File: src/rtl/mem_arbiter.sv
// mem_arbiter: shares one single-port memory between fetch and load/store.
// Optional fetch starvation guard: define ARB_STARVE_GUARD_EN.
module mem_arbiter #(
  parameter int AW         = 32,
  parameter int DW         = 32,
  parameter int LATENCY    = 1,
  parameter int MAX_STREAK = 4
) (
  input  logic          clk,
  input  logic          rst_n,
  input  logic          if_req,
  input  logic [AW-1:0] if_addr,
  output logic          if_gnt,
  output logic          if_valid,
  output logic [DW-1:0] if_rdata,
  input  logic          dm_req,
  input  logic          dm_we,
  input  logic [AW-1:0] dm_addr,
  input  logic [DW-1:0] dm_wdata,
  output logic          dm_gnt,
  output logic          dm_valid,
  output logic [DW-1:0] dm_rdata,
  output logic          mem_en,
  output logic          mem_we,
  output logic [AW-1:0] mem_addr,
  output logic [DW-1:0] mem_wdata,
  input  logic [DW-1:0] mem_rdata,
  output logic          busy
);

  localparam int CW = (LATENCY > 1) ? $clog2(LATENCY) : 1;

  if (LATENCY < 1 || MAX_STREAK < 1) begin : g_cfg_err
    $error("mem_arbiter: LATENCY and MAX_STREAK must be >= 1");
  end

  typedef enum logic [1:0] {
    IDLE,
    ISSUE,
    WAIT
  } state_t;

  state_t        state;
  state_t        state_nx;
  logic [CW-1:0] cnt;
  logic          own_dm;
  logic          we_q;
  logic [DW-1:0] if_rdata_q;
  logic [DW-1:0] dm_rdata_q;
  logic          done;
  logic          can_gnt;
  logic          pick_dm;

  // Last WAIT cycle: data is on mem_rdata and the port is free again.
  assign done    = (state == WAIT) && (cnt == '0);
  assign can_gnt = rst_n && ((state == IDLE) || done);

`ifdef ARB_STARVE_GUARD_EN
  localparam int SW = $clog2(MAX_STREAK + 1);

  logic [SW-1:0] streak;

  assign pick_dm = dm_req &&
                   !(if_req && (streak == SW'(MAX_STREAK)));

  always_ff @(posedge clk or negedge rst_n) begin
    if (!rst_n) begin
      streak <= '0;
    end else if (dm_gnt) begin
      streak <= if_req ? streak + 1'b1 : '0;
    end else if (if_gnt) begin
      streak <= '0;
    end
  end
`else
  assign pick_dm = dm_req;
`endif

  assign dm_gnt = can_gnt && pick_dm;
  assign if_gnt = can_gnt && if_req && !pick_dm;

  always_comb begin
    state_nx = state;
    unique case (state)
      IDLE: begin
        if (if_gnt || dm_gnt) state_nx = ISSUE;
      end
      ISSUE: begin
        state_nx = WAIT;
      end
      WAIT: begin
        if (done) state_nx = (if_gnt || dm_gnt) ? ISSUE : IDLE;
      end
      default: begin
        state_nx = IDLE;
      end
    endcase
  end

  always_ff @(posedge clk or negedge rst_n) begin
    if (!rst_n) begin
      state      <= IDLE;
      cnt        <= '0;
      own_dm     <= 1'b0;
      we_q       <= 1'b0;
      mem_addr   <= '0;
      mem_wdata  <= '0;
      if_rdata_q <= '0;
      dm_rdata_q <= '0;
    end else begin
      state <= state_nx;
      if (state == ISSUE) begin
        cnt <= CW'(LATENCY - 1);
      end else if ((state == WAIT) && !done) begin
        cnt <= cnt - 1'b1;
      end
      if (done && !own_dm) if_rdata_q <= mem_rdata;
      if (done && own_dm && !we_q) dm_rdata_q <= mem_rdata;
      if (dm_gnt) begin
        own_dm    <= 1'b1;
        we_q      <= dm_we;
        mem_addr  <= dm_addr;
        mem_wdata <= dm_wdata;
      end else if (if_gnt) begin
        own_dm   <= 1'b0;
        we_q     <= 1'b0;
        mem_addr <= if_addr;
      end
    end
  end

  assign busy     = (state != IDLE);
  assign mem_en   = (state == ISSUE);
  assign mem_we   = mem_en && we_q;
  assign if_valid = done && !own_dm;
  assign dm_valid = done && own_dm;
  // Completion data is forwarded straight through in its valid cycle.
  assign if_rdata = if_valid ? mem_rdata : if_rdata_q;
  assign dm_rdata = (dm_valid && !we_q) ? mem_rdata : dm_rdata_q;

endmodule
File: config.mk
export PLATFORM = asap7
export DESIGN_NAME = mem_arbiter
export DESIGN_NICKNAME = d
export VERILOG_FILES = /design/src/rtl/mem_arbiter.sv
export SDC_FILE = /design/constraint.sdc
export NUM_CORES = 1
export LEC_CHECK = 0
export ABC_AREA = 1
export BUFFER_PORTS_ARGS = -buffer_cell BUFx2_ASAP7_75t_R
export CORE_ASPECT_RATIO = 0.9
export CORE_MARGIN = 1
export CORE_UTILIZATION = 35
export CORNER = TC
export CTS_CLUSTER_SIZE = 28
export DETAILED_ROUTE_END_ITERATION = 12
export PLACE_DENSITY = 0.64
export SYNTH_ARGS = -nofsm -noshare
export SYNTH_HDL_FRONTEND = slang
export SYNTH_SLANG_ARGS = --single-unit
File: constraint.sdc
# times in ps, capacitances in fF
create_clock -name clk -period 288 [get_ports clk]
set_input_delay 57.6 -clock clk [delete_from_list [all_inputs] [get_ports clk]]
set_output_delay 57.6 -clock clk [all_outputs]
set_load 1 [all_outputs]
File: asap7_excerpts/config.mk
# Excerpt of asap7/config.mk
# The design's config.mk overrides what is set with ?=.
export DONT_USE_CELLS          = *x1p*_ASAP7* *xp*_ASAP7*
export DONT_USE_CELLS          += SDF* ICG*
export IO_PLACER_H             ?= M4
export IO_PLACER_V             ?= M5
export PLACE_DENSITY ?= 0.60
export MIN_ROUTING_LAYER       ?= M2
export MIN_CLK_ROUTING_LAYER   ?= M4
export MAX_ROUTING_LAYER       ?= M7
File: asap7_excerpts/tech.lef
# Excerpt of asap7/lef/asap7_tech_1x_201209.lef
LAYER M1
  TYPE ROUTING ;
  DIRECTION VERTICAL ;
  PITCH 0.036 ;
  WIDTH 0.018 ;
END M1
LAYER M2
  TYPE ROUTING ;
  DIRECTION HORIZONTAL ;
  WIDTH 0.018 ;
  PITCH 0.045 0.036 ;
END M2
LAYER M3
  TYPE ROUTING ;
  DIRECTION VERTICAL ;
  PITCH 0.036 ;
  WIDTH 0.018 ;
END M3
LAYER M4
  TYPE ROUTING ;
  DIRECTION HORIZONTAL ;
  PITCH 0.048 ;
  WIDTH 0.024 ;
END M4
LAYER M5
  TYPE ROUTING ;
  DIRECTION VERTICAL ;
  PITCH 0.048 ;
  WIDTH 0.024 ;
END M5
LAYER M6
  TYPE ROUTING ;
  DIRECTION HORIZONTAL ;
  PITCH 0.064 ;
  WIDTH 0.032 ;
END M6
LAYER M7
  TYPE ROUTING ;
  DIRECTION VERTICAL ;
  PITCH 0.064 ;
  WIDTH 0.032 ;
  TYPE ROUTING ;
  DIRECTION VERTICAL ;
END M7
# Excerpt of asap7/lef/asap7sc7p5t_28_R_1x_220121a.lef
SITE asap7sc7p5t
  CLASS CORE ;
  SIZE 0.054 BY 0.270 ;
END asap7sc7p5t
File: asap7_excerpts/setRC.tcl
# Excerpt of asap7/setRC.tcl
# Resistance in kohm and capacitance in fF, per um of wire. Final timing uses extracted values instead.
set_layer_rc -layer M2 -resistance 4.62311E-02 -capacitance 1.84542E-01
set_layer_rc -layer M3 -resistance 3.63251E-02 -capacitance 1.53955E-01
set_layer_rc -layer M4 -resistance 2.03083E-02 -capacitance 1.89434E-01
set_layer_rc -layer M5 -resistance 1.93005E-02 -capacitance 1.71593E-01
set_layer_rc -layer M6 -resistance 1.18619E-02 -capacitance 1.76146E-01
set_layer_rc -layer M7 -resistance 1.25311E-02 -capacitance 1.47030E-01
set_wire_rc -signal -resistance 3.23151E-02 -capacitance 1.73323E-01
set_wire_rc -clock -resistance 5.13971E-02 -capacitance 1.44549E-01
File: asap7_excerpts/cells.lib
/* Parts of the Liberty data used for synthesis and timing (excerpt, values as in the source). It
   holds, for a selection of cell families, the type with the most instances after synthesis of the
   first run. Some cells of the worst setup path after synthesis of the first run are included. Some
   of that path's arcs have their delay table, in full. The other tables are samples, cut to their
   first index points. All files have the units and conditions of the first. Other cells, attributes
   and tables are omitted. */
/* asap7/lib/NLDM/asap7sc7p5t_AO_RVT_TT_nldm_211120.lib.gz */
library (asap7sc7p5t_AO_RVT_TT_nldm_211120) {
  delay_model : table_lookup;
  capacitive_load_unit (1,ff);
  leakage_power_unit : "1pW";
  time_unit : "1ps";
  voltage_unit : "1V";
  nom_temperature : 25;
  nom_voltage : 0.7;
  operating_conditions (PVT_0P7V_25C) {
    process : 1;
    temperature : 25;
    voltage : 0.7;
  }
  cell (AO21x1_ASAP7_75t_R) {
    area : 0.08748;
    leakage_power () {
      value : 121.333;
    }
    pin (Y) {
      direction : output;
      function : "(A1 * A2) + (B)";
    }
    pin (A1) {
      direction : input;
      capacitance : 0.556025;
    }
    pin (A2) {
      direction : input;
      capacitance : 0.57002;
    }
    pin (B) {
      direction : input;
      capacitance : 0.570737;
    }
  }
}
/* asap7/lib/NLDM/asap7sc7p5t_INVBUF_RVT_TT_nldm_220122.lib.gz */
library (asap7sc7p5t_INVBUF_RVT_TT_nldm_211120) {
  lu_table_template (delay_template_7x7_x1) {
    variable_1 : input_net_transition;
    variable_2 : total_output_net_capacitance;
  }
  cell (BUFx3_ASAP7_75t_R) {
    area : 0.08748;
    pin (Y) {
      direction : output;
      function : "A";
      timing () {
        related_pin : "A";
        timing_sense : positive_unate;
        timing_type : combinational;
        cell_fall (delay_template_7x7_x1) {
          index_1 ("5, 10, 20, 40, 80, 160, 320");
          index_2 ("1.44, 2.88, 5.76, 11.52, 23.04, 46.08, 92.16");
          values ( \
            "16.6395, 18.8667, 22.6254, 29.2754, 41.9648, 67.0208, 116.975", \
            "18.3329, 20.5664, 24.3236, 30.9962, 43.6936, 68.7655, 118.733", \
            "22.0225, 24.2364, 27.9728, 34.4761, 47.1618, 72.2073, 122.171", \
            "28.2286, 30.5576, 34.4179, 41.1153, 53.6814, 78.6843, 128.637", \
            "36.802, 39.3076, 43.3931, 50.3196, 63.009, 88.0221, 137.98", \
            "48.5232, 51.374, 55.7983, 62.9923, 75.8811, 100.929, 150.946", \
            "64.3952, 67.6884, 72.6856, 80.5673, 93.6845, 118.575, 168.232" \
          );
        }
      }
    }
    pin (A) {
      direction : input;
      capacitance : 0.62959;
    }
  }
  cell (INVx1_ASAP7_75t_R) {
    area : 0.04374;
    leakage_power () {
      value : 51.1588;
    }
    pin (Y) {
      direction : output;
      function : "!A";
    }
    pin (A) {
      direction : input;
      capacitance : 0.619928;
    }
  }
  cell (INVx2_ASAP7_75t_R) {
    area : 0.05832;
    pin (Y) {
      direction : output;
      function : "!A";
      timing () {
        related_pin : "A";
        timing_sense : negative_unate;
        timing_type : combinational;
        cell_rise (delay_template_7x7_x1) {
          index_1 ("5, 10, 20, 40, 80, 160, 320");
          index_2 ("1.44, 2.88, 5.76, 11.52, 23.04, 46.08, 92.16");
          values ( \
            "6.49347, 9.41474, 15.2047, 26.5584, 49.3146, 94.8683, 185.85", \
            "8.27935, 11.1874, 16.9408, 28.3718, 51.0889, 96.5722, 187.521", \
            "11.0707, 14.8192, 20.7805, 32.1129, 54.7735, 100.292, 191.147", \
            "14.8689, 20.0835, 27.8112, 39.6002, 62.1793, 107.58, 198.812", \
            "20.0249, 27.2426, 38.1003, 53.869, 77.4781, 122.866, 213.88", \
            "27.0267, 36.9854, 52.263, 74.0819, 105.708, 153.744, 243.782", \
            "36.7686, 50.5268, 71.2707, 101.886, 145.512, 209.626, 305.512" \
          );
        }
      }
    }
    pin (A) {
      direction : input;
      capacitance : 1.19281;
    }
  }
}
/* asap7/lib/NLDM/asap7sc7p5t_OA_RVT_TT_nldm_211120.lib.gz */
library (asap7sc7p5t_OA_RVT_TT_nldm_211120) {
  power_lut_template (power_template_7x7_x1) {
    variable_1 : input_transition_time;
    variable_2 : total_output_net_capacitance;
  }
  cell (OAI21x1_ASAP7_75t_R) {
    area : 0.11664;
    leakage_power () {
      value : 140.085;
    }
    pin (Y) {
      direction : output;
      function : "(!A1 * !A2) + (!B)";
      internal_power () {
        related_pin : "B";
        when : "(!A1 * A2)";
        rise_power (power_template_7x7_x1) {
          index_1 ("5, 10");
          index_2 ("0.72, 1.44");
          values ( \
            "0.340016, 0.343668", \
            "0.330112, 0.336726" \
          );
        }
      }
    }
    pin (A1) {
      direction : input;
      capacitance : 1.1124;
    }
    pin (A2) {
      direction : input;
      capacitance : 0.952497;
    }
    pin (B) {
      direction : input;
      capacitance : 1.25069;
    }
  }
}
/* asap7/lib/NLDM/asap7sc7p5t_SEQ_RVT_TT_nldm_220123.lib */
library (asap7sc7p5t_SEQ_RVT_TT_nldm_220123) {
  power_lut_template (passive_power_template_7x1) {
    variable_1 : input_transition_time;
  }
  cell (DFFASRHQNx1_ASAP7_75t_R) {
    area : 0.37908;
    leakage_power () {
      value : 288.555;
    }
    pin (QN) {
      direction : output;
      function : "IQN";
    }
    pin (CLK) {
      direction : input;
      capacitance : 0.462899;
      internal_power () {
        when : "(!D * !RESETN * !SETN * !QN)";
        rise_power (passive_power_template_7x1) {
          index_1 ("5, 10, 20");
          values ( \
            "0.267014, 0.264108, 0.259228" \
          );
        }
      }
    }
    pin (D) {
      direction : input;
      capacitance : 0.561679;
    }
    pin (RESETN) {
      direction : input;
      capacitance : 0.73979;
    }
    pin (SETN) {
      direction : input;
      capacitance : 1.07945;
    }
    ff (IQN,IQNN) {
      clear : "!SETN";
      clocked_on : "CLK";
      next_state : "!D";
      preset : "!RESETN";
    }
  }
}
/* asap7/lib/NLDM/asap7sc7p5t_SIMPLE_RVT_TT_nldm_211120.lib.gz */
library (asap7sc7p5t_SIMPLE_RVT_TT_nldm_211120) {
  lu_table_template (delay_template_7x7_x1) {
    variable_1 : input_net_transition;
    variable_2 : total_output_net_capacitance;
  }
  cell (NAND2x2_ASAP7_75t_R) {
    area : 0.1458;
    pin (Y) {
      direction : output;
      function : "(!A) + (!B)";
      timing () {
        related_pin : "B";
        timing_sense : negative_unate;
        timing_type : combinational;
        cell_fall (delay_template_7x7_x1) {
          index_1 ("5, 10, 20, 40, 80, 160, 320");
          index_2 ("1.44, 2.88, 5.76, 11.52, 23.04, 46.08, 92.16");
          values ( \
            "6.6907, 8.81824, 12.998, 21.2762, 37.8452, 70.8431, 136.907", \
            "8.28015, 10.4692, 14.6821, 22.9604, 39.4887, 72.4821, 138.552", \
            "10.3667, 13.2746, 17.8812, 26.0806, 42.7069, 75.7396, 141.691", \
            "13.0418, 17.0663, 23.338, 32.9277, 49.4609, 82.2981, 148.243", \
            "16.1875, 21.5632, 30.1308, 43.3229, 62.8955, 95.7651, 161.889", \
            "19.5109, 26.8865, 38.7054, 56.6255, 83.0097, 122.877, 189.065", \
            "21.7025, 32.0302, 47.9906, 72.6383, 109.152, 162.403, 242.43" \
          );
        }
      }
    }
    pin (A) {
      direction : input;
      capacitance : 1.92205;
    }
    pin (B) {
      direction : input;
      capacitance : 2.03952;
    }
  }
  cell (NOR2x1_ASAP7_75t_R) {
    area : 0.08748;
    leakage_power () {
      value : 82.0628;
    }
    pin (Y) {
      direction : output;
      function : "(!A * !B)";
    }
    pin (A) {
      direction : input;
      capacitance : 1.00136;
    }
    pin (B) {
      direction : input;
      capacitance : 1.01718;
    }
  }
}
# Use of the excerpt's cells after synthesis of the first run
[synth_cell_usage]
columns = ["cell_type", "count", "total_area_um2"]
rows = [
  ["INVx1", 137, 5.992],
  ["DFFASRHQNx1", 133, 50.418],
  ["OAI21x1", 131, 15.280],
  ["NOR2x1", 68, 5.949],
  ["AO21x1", 66, 5.774],
  ["BUFx3", 4, 0.350],
  ["INVx2", 3, 0.175],
  ["NAND2x2", 2, 0.292],
  ["other types (9)", 107, 10.089],
  ["total", 651, 94.318],
]

# Slew, load and delay along the worst setup path after synthesis of the first run
# OpenSTA, ideal clock, no wires.
[synth_path_start]
path_kind = "register -> output"
launch_clk_at_ps = 0.0
[synth_arcs]
columns = ["cell_type", "arc", "edge_in_out", "input_transition_ps", "fanout", "load_cap_fF", "arc_delay_ps"]
rows = [
  ["DFFASRHQNx1", "CLK to QN", "rise to fall", 0.0, 5, 4.64, 73.7],
  ["INVx2", "A to Y", "fall to rise", 49.3, 2, 1.61, 16.7],
  ["AND3x2", "A to Y", "rise to rise", 19.0, 7, 5.74, 42.0],
  ["NAND2x2", "B to Y", "rise to fall", 33.5, 6, 4.70, 19.5],
  ["INVx2", "A to Y", "fall to rise", 23.5, 2, 3.04, 16.1],
  ["NAND2x2", "B to Y", "rise to fall", 18.8, 5, 3.79, 14.4],
  ["BUFx3", "A to Y", "fall to fall", 20.1, 10, 9.52, 32.3],
  ["OAI21x1", "A2 to Y", "fall to rise", 25.7, 2, 1.56, 18.9],
]
[synth_path_end]
arrival_time_ps = 233.5
required_time_ps = 230.4
setup_slack_ps = -3.1

==> results.json, run 1 <==
{
  "die_x_um": 19.3,
  "hp-class": "input port to asynchronous set/reset pin",
  "endpoint_kind": "primary output",
  "die-area_um2": 339,
  "slowest_delay_ps": 65,
  "area_delta_synth_final_pct": 51.9,
  "startpoint": "state[1]$_DFFE_PN0P_",
  "worstPathRequired_ps": 230,
  "finalWorstSetupSlack_ps": -82.9,
  "multi_input_comb_area_um2": 35.2,
  "seq_area_um2": 50.4,
  "post-route-util_pct": 54.0,
  "via_count": 7951,
  "fillers": 1336,
  "htree_levels": 4,
  "initial_utilization_pct": 35.6,
  "numCtsBuffers": 17,
  "p_leak_nw": 102,
  "num_io_pins": 268,
  "std_cell_rows": 57,
  "period_share_pct": 129,
  "insertion_delay_ps": 83,
  "grt_max_degree": 134,
  "grt_pass1_wl_mm": 3.87,
  "pre_cts_ws_ps": 4.24,
  "start_kind": "register",
  "chipHeight_um": 17.6,
  "finalHoldViolCount": 0,
  "critical_path.cell_chain": "INVx2, AND3x4, NAND2x2, INVx2, NAND2x2, BUFx12f, OAI21x1, BUFx3",
  "cts_tree": "built",
  "timing.fmax_mhz": 2700,
  "io_buffers": 267,
  "crit_end": "dm_rdata[30]",
  "path_class": "register to primary output",
  "synth-seq-cells": 133,
  "drt-total-wl_mm": 2.52,
  "reg2reg_to": "mem_addr[30]$_DFFE_PN0P_",
  "rsz0062_at_grt": "true",
  "synthCells": 651,
  "drtPass1Iterations": 4,
  "clock-root-buffer": "BUFx4",
  "cts.sinks": 133,
  "max-vdd-ir-drop_mv": 3.98,
  "synth.distinct_cells": 17,
  "grt-ovfl-total": 0,
  "violations": "negative setup slack",
  "setup_violations": 73,
  "status": "finished with violations",
  "crit_family": "buffers and inverters",
  "vias_per_cell": 5.89,
  "final_nets": 1358,
  "drt-initial-drc-count": 151,
  "cellPowerDensity_nw_per_um2": 15100,
  "reg2reg_from": "state[1]$_DFFE_PN0P_",
  "antennaDiodeCount": 0,
  "critical_path_depth": 8,
  "placed_area_um2": 125,
  "grt.total_usage_pct": 9.10,
  "drv_cap": 0,
  "rrSetupSlack_ps": -0.8,
  "drive_above_1_share_pct": 40.7,
  "post-route-cell-area_um2": 143,
  "final_cell_mix": "BUFx2, INVx1, DFFASRHQNx1, TIEHIx1, OAI21x1",
  "syn_area_um2": 94.3,
  "fin_crit_ps": 371,
  "core_area_um2": 265,
  "slew_viol_final": 0,
  "clk_pin_slew_ps": 15,
  "worst-path-buf-inv": 4,
  "slew_headroom_pct": 32.3,
  "first_global_vias": 7548,
  "synth_area_per_cell_um2": 0.145,
  "worst-r2r-cell-count": 10,
  "finalSetupTns_ps": -5153,
  "final_common_cell": "BUFx2",
  "holdWs_ps": 8.84,
  "hpwl_mm": 1.79,
  "wl_per_cell_um": 1.87,
  "postRouteAntennaNets": 0,
  "crit_fanout": 13,
  "synth_seq_area_share_pct": 53.5,
  "arrival_ps": 313,
  "tightest_slew_ps": 217,
  "crit_slowest_cell": "DFFASRHQNx1",
  "drcViolationCount": 0,
  "gp_congestion": 0.554,
  "skew_ps": 5.17,
  "clockBufferDepth": 2,
  "ys.warnings.count": 1
}
cell usage after synthesis (all sizes together):
master | instances | area (um^2)
AND3 | 3 | 0.277
NAND2 | 37 | 3.35
BUF | 38 | 2.87
DFFASRHQN | 133 | 50.4
NOR3 | 2 | 0.452
AO21 | 66 | 5.77
INV | 140 | 6.17
OAI21 | 131 | 15.3
NOR2 | 68 | 5.95
TIEHI | 1 | 0.0437
AOI21 | 32 | 3.73
how the worst min path moves through the flow:
stage                                       start                         to  slack, ps  depth (start not counted)
after floorplan                             rst_n            cnt$_DFFE_PN0P_         36                          0
after global placement    dm_rdata_q[1]$_DFF_PN0_    dm_rdata_q[1]$_DFF_PN0_         64                          3
after detailed placement  dm_rdata_q[6]$_DFF_PN0_    dm_rdata_q[6]$_DFF_PN0_         64                          3
after CTS                            mem_rdata[1]    dm_rdata_q[1]$_DFF_PN0_        0.3                          3
after global routing                   dm_addr[5]    mem_addr[5]$_DFFE_PN0P_          5                          4
final                                       rst_n  mem_wdata[22]$_DFFE_PN0P_          9                          2
timing repair:
action	CTS	global route
hold endpoints to repair	107	3
cloned	3	1
hold buffers	125	3
setup buffers	14	7
resized for setup	55	20
pin swaps	4	6
endpoints found under the setup margin	69	92
per-stage QoR:
stage / total power [mW] / instances
finish: 2.16 / 1349
global route: 2.24 / 1349
CTS: 2.17 / 1340
detailed placement: 1.57 / 1171
global placement: 1.56 / 1171
floorplan: 1.24 / 783
state kept, by name (all words and copies together), names as in the netlist:
signal	cells
dm_rdata_q	32
if_rdata_q	32
mem_addr	32
mem_wdata	32
state	2
cnt	1
own_dm	1
we_q	1
final cells by class:
class                      count  share of cell area (%)
clock buffer                  20                    2.78
clock inverter                 9                   0.600
sequential                   133                    35.2
tie                          133                    4.06
timing repair buffer         461                    26.2
multi-input combinational    339                    24.5
inverter                     140                    4.34
tap                          114                    2.32
logic make-up after synthesis:
kind of cell | Yosys count | synth area share [%]
AO/OA/AOI/OAI | 229 | 26.3
buffers and inverters | 178 | 9.58
flip-flops | 133 | 53.5
AND/OR/NAND/NOR | 110 | 10.6
other | 1 | 0.0464
layer usage:
metal,up-vias,share of wire (%),routed length [um],track usage [%]
M1,3030,-,-,-
M2,4189,35,892,19.9
M3,576,45,1140,16.9
M4,154,14,352,5.44
M5,2,5.1,128,2.88
M6,0,0,0,0
M7,-,0,0,0
report_power, final:
part	switching [mW]	internal (mW)	total, mW
Combinational	0.433	0.418	0.851
Clock	0.232	0.303	0.535
Sequential	0.0579	0.716	0.773
Power figures use the tool's default switching activity.
==> run 2: changes to the inputs <==
- ABC_AREA: 1 -> unset
- PLACE_DENSITY: 0.64 -> 0.65
==> results.json, run 2 <==
{
  "wl_m2_um": 789,
  "rsz0062_at_grt": "true",
  "hpwl_mm": 1.54,
  "fillers": 1137,
  "drcViolationCount": 0,
  "die-area_um2": 301,
  "skew_ps": 5.60,
  "initial_utilization_pct": 35.7,
  "core_area_um2": 231,
  "finalSetupTns_ps": -5962,
  "timing.fmax_mhz": 2600,
  "first_global_vias": 6545,
  "synthArstFlopShare_pct": 100,
  "p_leak_nw": 102,
  "worstHoldEndpoint": "mem_wdata[12]$_DFFE_PN0P_",
  "insertion_delay_ps": 83,
  "grt-ovfl-total": 0,
  "synth_area_per_cell_um2": 0.171,
  "pre_cts_ws_ps": -16.6,
  "wl_m4_um": 381,
  "grt_pass1_wl_mm": 3.43,
  "yosysTopAreaCell": "DFFASRHQNx1",
  "tightest_slew_ps": 246,
  "area_delta_synth_final_pct": 60.4,
  "drt-total-wl_mm": 2.28,
  "grt.total_usage_pct": 8.86,
  "final_nets": 1189,
  "final_common_cell": "BUFx2",
  "synth_top_cells_by_area": "DFFASRHQNx1, OA21x2, NAND2x1",
  "clk_pin_slew_ps": 16,
  "final_cell_mix": "BUFx2, DFFASRHQNx1, TIEHIx1, BUFx3, INVx1",
  "slew_headroom_pct": 23.3,
  "synth_seq_area_share_pct": 61.2,
  "period_share_pct": 133,
  "ys_dominant_reg_cell": "DFFASRHQNx1",
  "die_x_um": 18.2,
  "io_buffers": 267,
  "clock-root-buffer": "BUFx4",
  "yosysMostFrequentCell": "DFFASRHQNx1",
  "cts_tree": "built",
  "endpoint_kind": "primary output",
  "finalWorstSetupSlack_ps": -96.3,
  "synthCells": 483,
  "whs_path_depth": 3,
  "cts.sinks": 133,
  "finalPower_mw": 2.21,
  "numCtsBuffers": 17,
  "finalHoldViolCount": 0,
  "path_class": "register to primary output",
  "drv_cap": 0,
  "status": "finished with violations",
  "cellPowerDensity_nw_per_um2": 16700,
  "synth_top_area_share_pct": 61.2,
  "wl_per_cell_um": 1.94,
  "max-vdd-ir-drop_mv": 8.21,
  "arrival_ps": 327,
  "worst-r2r-cell-count": 9,
  "route.m3.wl_um": 998,
  "drive_above_1_share_pct": 56.5,
  "rrSetupSlack_ps": 0.2,
  "hp-class": "input port to register",
  "vias_per_cell": 6.07,
  "num_io_pins": 268,
  "clockBufferDepth": 2,
  "reg2reg_to": "if_rdata_q[16]$_DFF_PN0_",
  "reg2reg_from": "state[0]$_DFFE_PN0P_",
  "setup_violations": 70,
  "antennaDiodeCount": 0,
  "synth.distinct_cells": 21,
  "htree_levels": 4,
  "hold_start": "dm_wdata[12]",
  "gp_congestion": 0.560,
  "drt-initial-drc-count": 227,
  "fin_crit_ps": 384,
  "synth-seq-cells": 133,
  "violations": "negative setup slack",
  "worstPathRequired_ps": 230,
  "grt_max_degree": 134,
  "ys.warnings.count": 1,
  "postRouteAntennaNets": 0,
  "chipHeight_um": 16.6,
  "via_count": 7133,
  "slew_viol_final": 0,
  "start_kind": "register",
  "syn_area_um2": 82.4,
  "std_cell_rows": 53,
  "synthTopCellsByCount": "DFFASRHQNx1, INVx1, NAND2x1, OA21x2",
  "drtPass1Iterations": 6,
  "crit_fanout": 25
}
run 2: per-layer routing:
layer	vias to the layer above	GRT usage (%)
M1	2635	-
M3	582	15.2
M5	4	2.96
M2	3767	19.8
M4	143	6.51
M7	-	0
M6	2	0
run 2: how the worst max path moves through the flow:
stage / startpoint / end / slack, ps / cells after the start
after floorplan: state[0]$_DFFE_PN0P_ / dm_rdata[10] / 2 / 6
after global routing: state[0]$_DFFE_PN0P_ / dm_rdata[30] / -109 / 6
final: state[0]$_DFFE_PN0P_ / dm_rdata[27] / -96 / 6
after global placement: state[0]$_DFFE_PN0P_ / dm_rdata[4] / -15 / 6
after detailed placement: we_q$_DFFE_PN0P_ / dm_rdata[9] / -17 / 6
after CTS: state[0]$_DFFE_PN0P_ / dm_rdata[9] / -94 / 7
run 2: cells by family (layout without fill, tap and decap cells):
| family | Yosys count | count (layout) | share of synthesized area [%] |
|---|---|---|---|
| and+or+nand+nor | 108 | 108 | 11.8 |
| DFF | 133 | 133 | 61.2 |
| AOI/OAI and AO/OA | 133 | 133 | 18.7 |
| other | 1 | 133 | 0.0531 |
| buffers and inverters | 108 | 562 | 8.23 |
run 2: worst max-delay path: stages, from the launching register on:
cell and delay (ps):
DFFASRHQNx1 62, INVx2 12, OR5x2 61, BUFx10 32
NAND2x1 19, OA21x2 25, BUFx2 20
run 2: where the power goes:
| part | switching (mW) | internal [mW] |
|---|---|---|
| Combinational | 0.330 | 0.526 |
| Sequential | 0.0691 | 0.732 |
| Clock | 0.242 | 0.310 |
run 2: cell type report:
type,instances,area (um^2),area share (%)
Sequential cell,133,50.4,38.1
Timing Repair Buffer,457,38.3,28.9
Multi-Input combinational cell,241,25.6,19.4
Tie cell,133,5.82,4.40
Clock buffer,21,4.05,3.07
Inverter,73,3.27,2.47
Tap cell,106,3.09,2.34
Clock inverter,11,1.68,1.27
run 2: repair_timing:
action,in CTS,in global routing
gates cloned,5,7
hold buffers,76,10
setup buffers,22,21
gates resized for setup,60,52
hold endpoints to repair,58,10
setup endpoints to repair,69,102
pin swaps,19,18
run 2: metrics by stage:
| step | std cells | cell area [um^2] | utilization (%) | hold WS (ps) |
|---|---|---|---|---|
| final | 1175 | 132 | 57.2 | 5.57 |
| after global routing | 1175 | 132 | 57.2 | 0.0454 |
| after detailed placement | 1009 | 113 | 48.7 | 67.0 |
| after CTS | 1142 | 128 | 55.3 | 0.0461 |
| after global placement | 1009 | 113 | 48.7 | 66.8 |
| after floorplan | 615 | 88.2 | - | 36.4 |
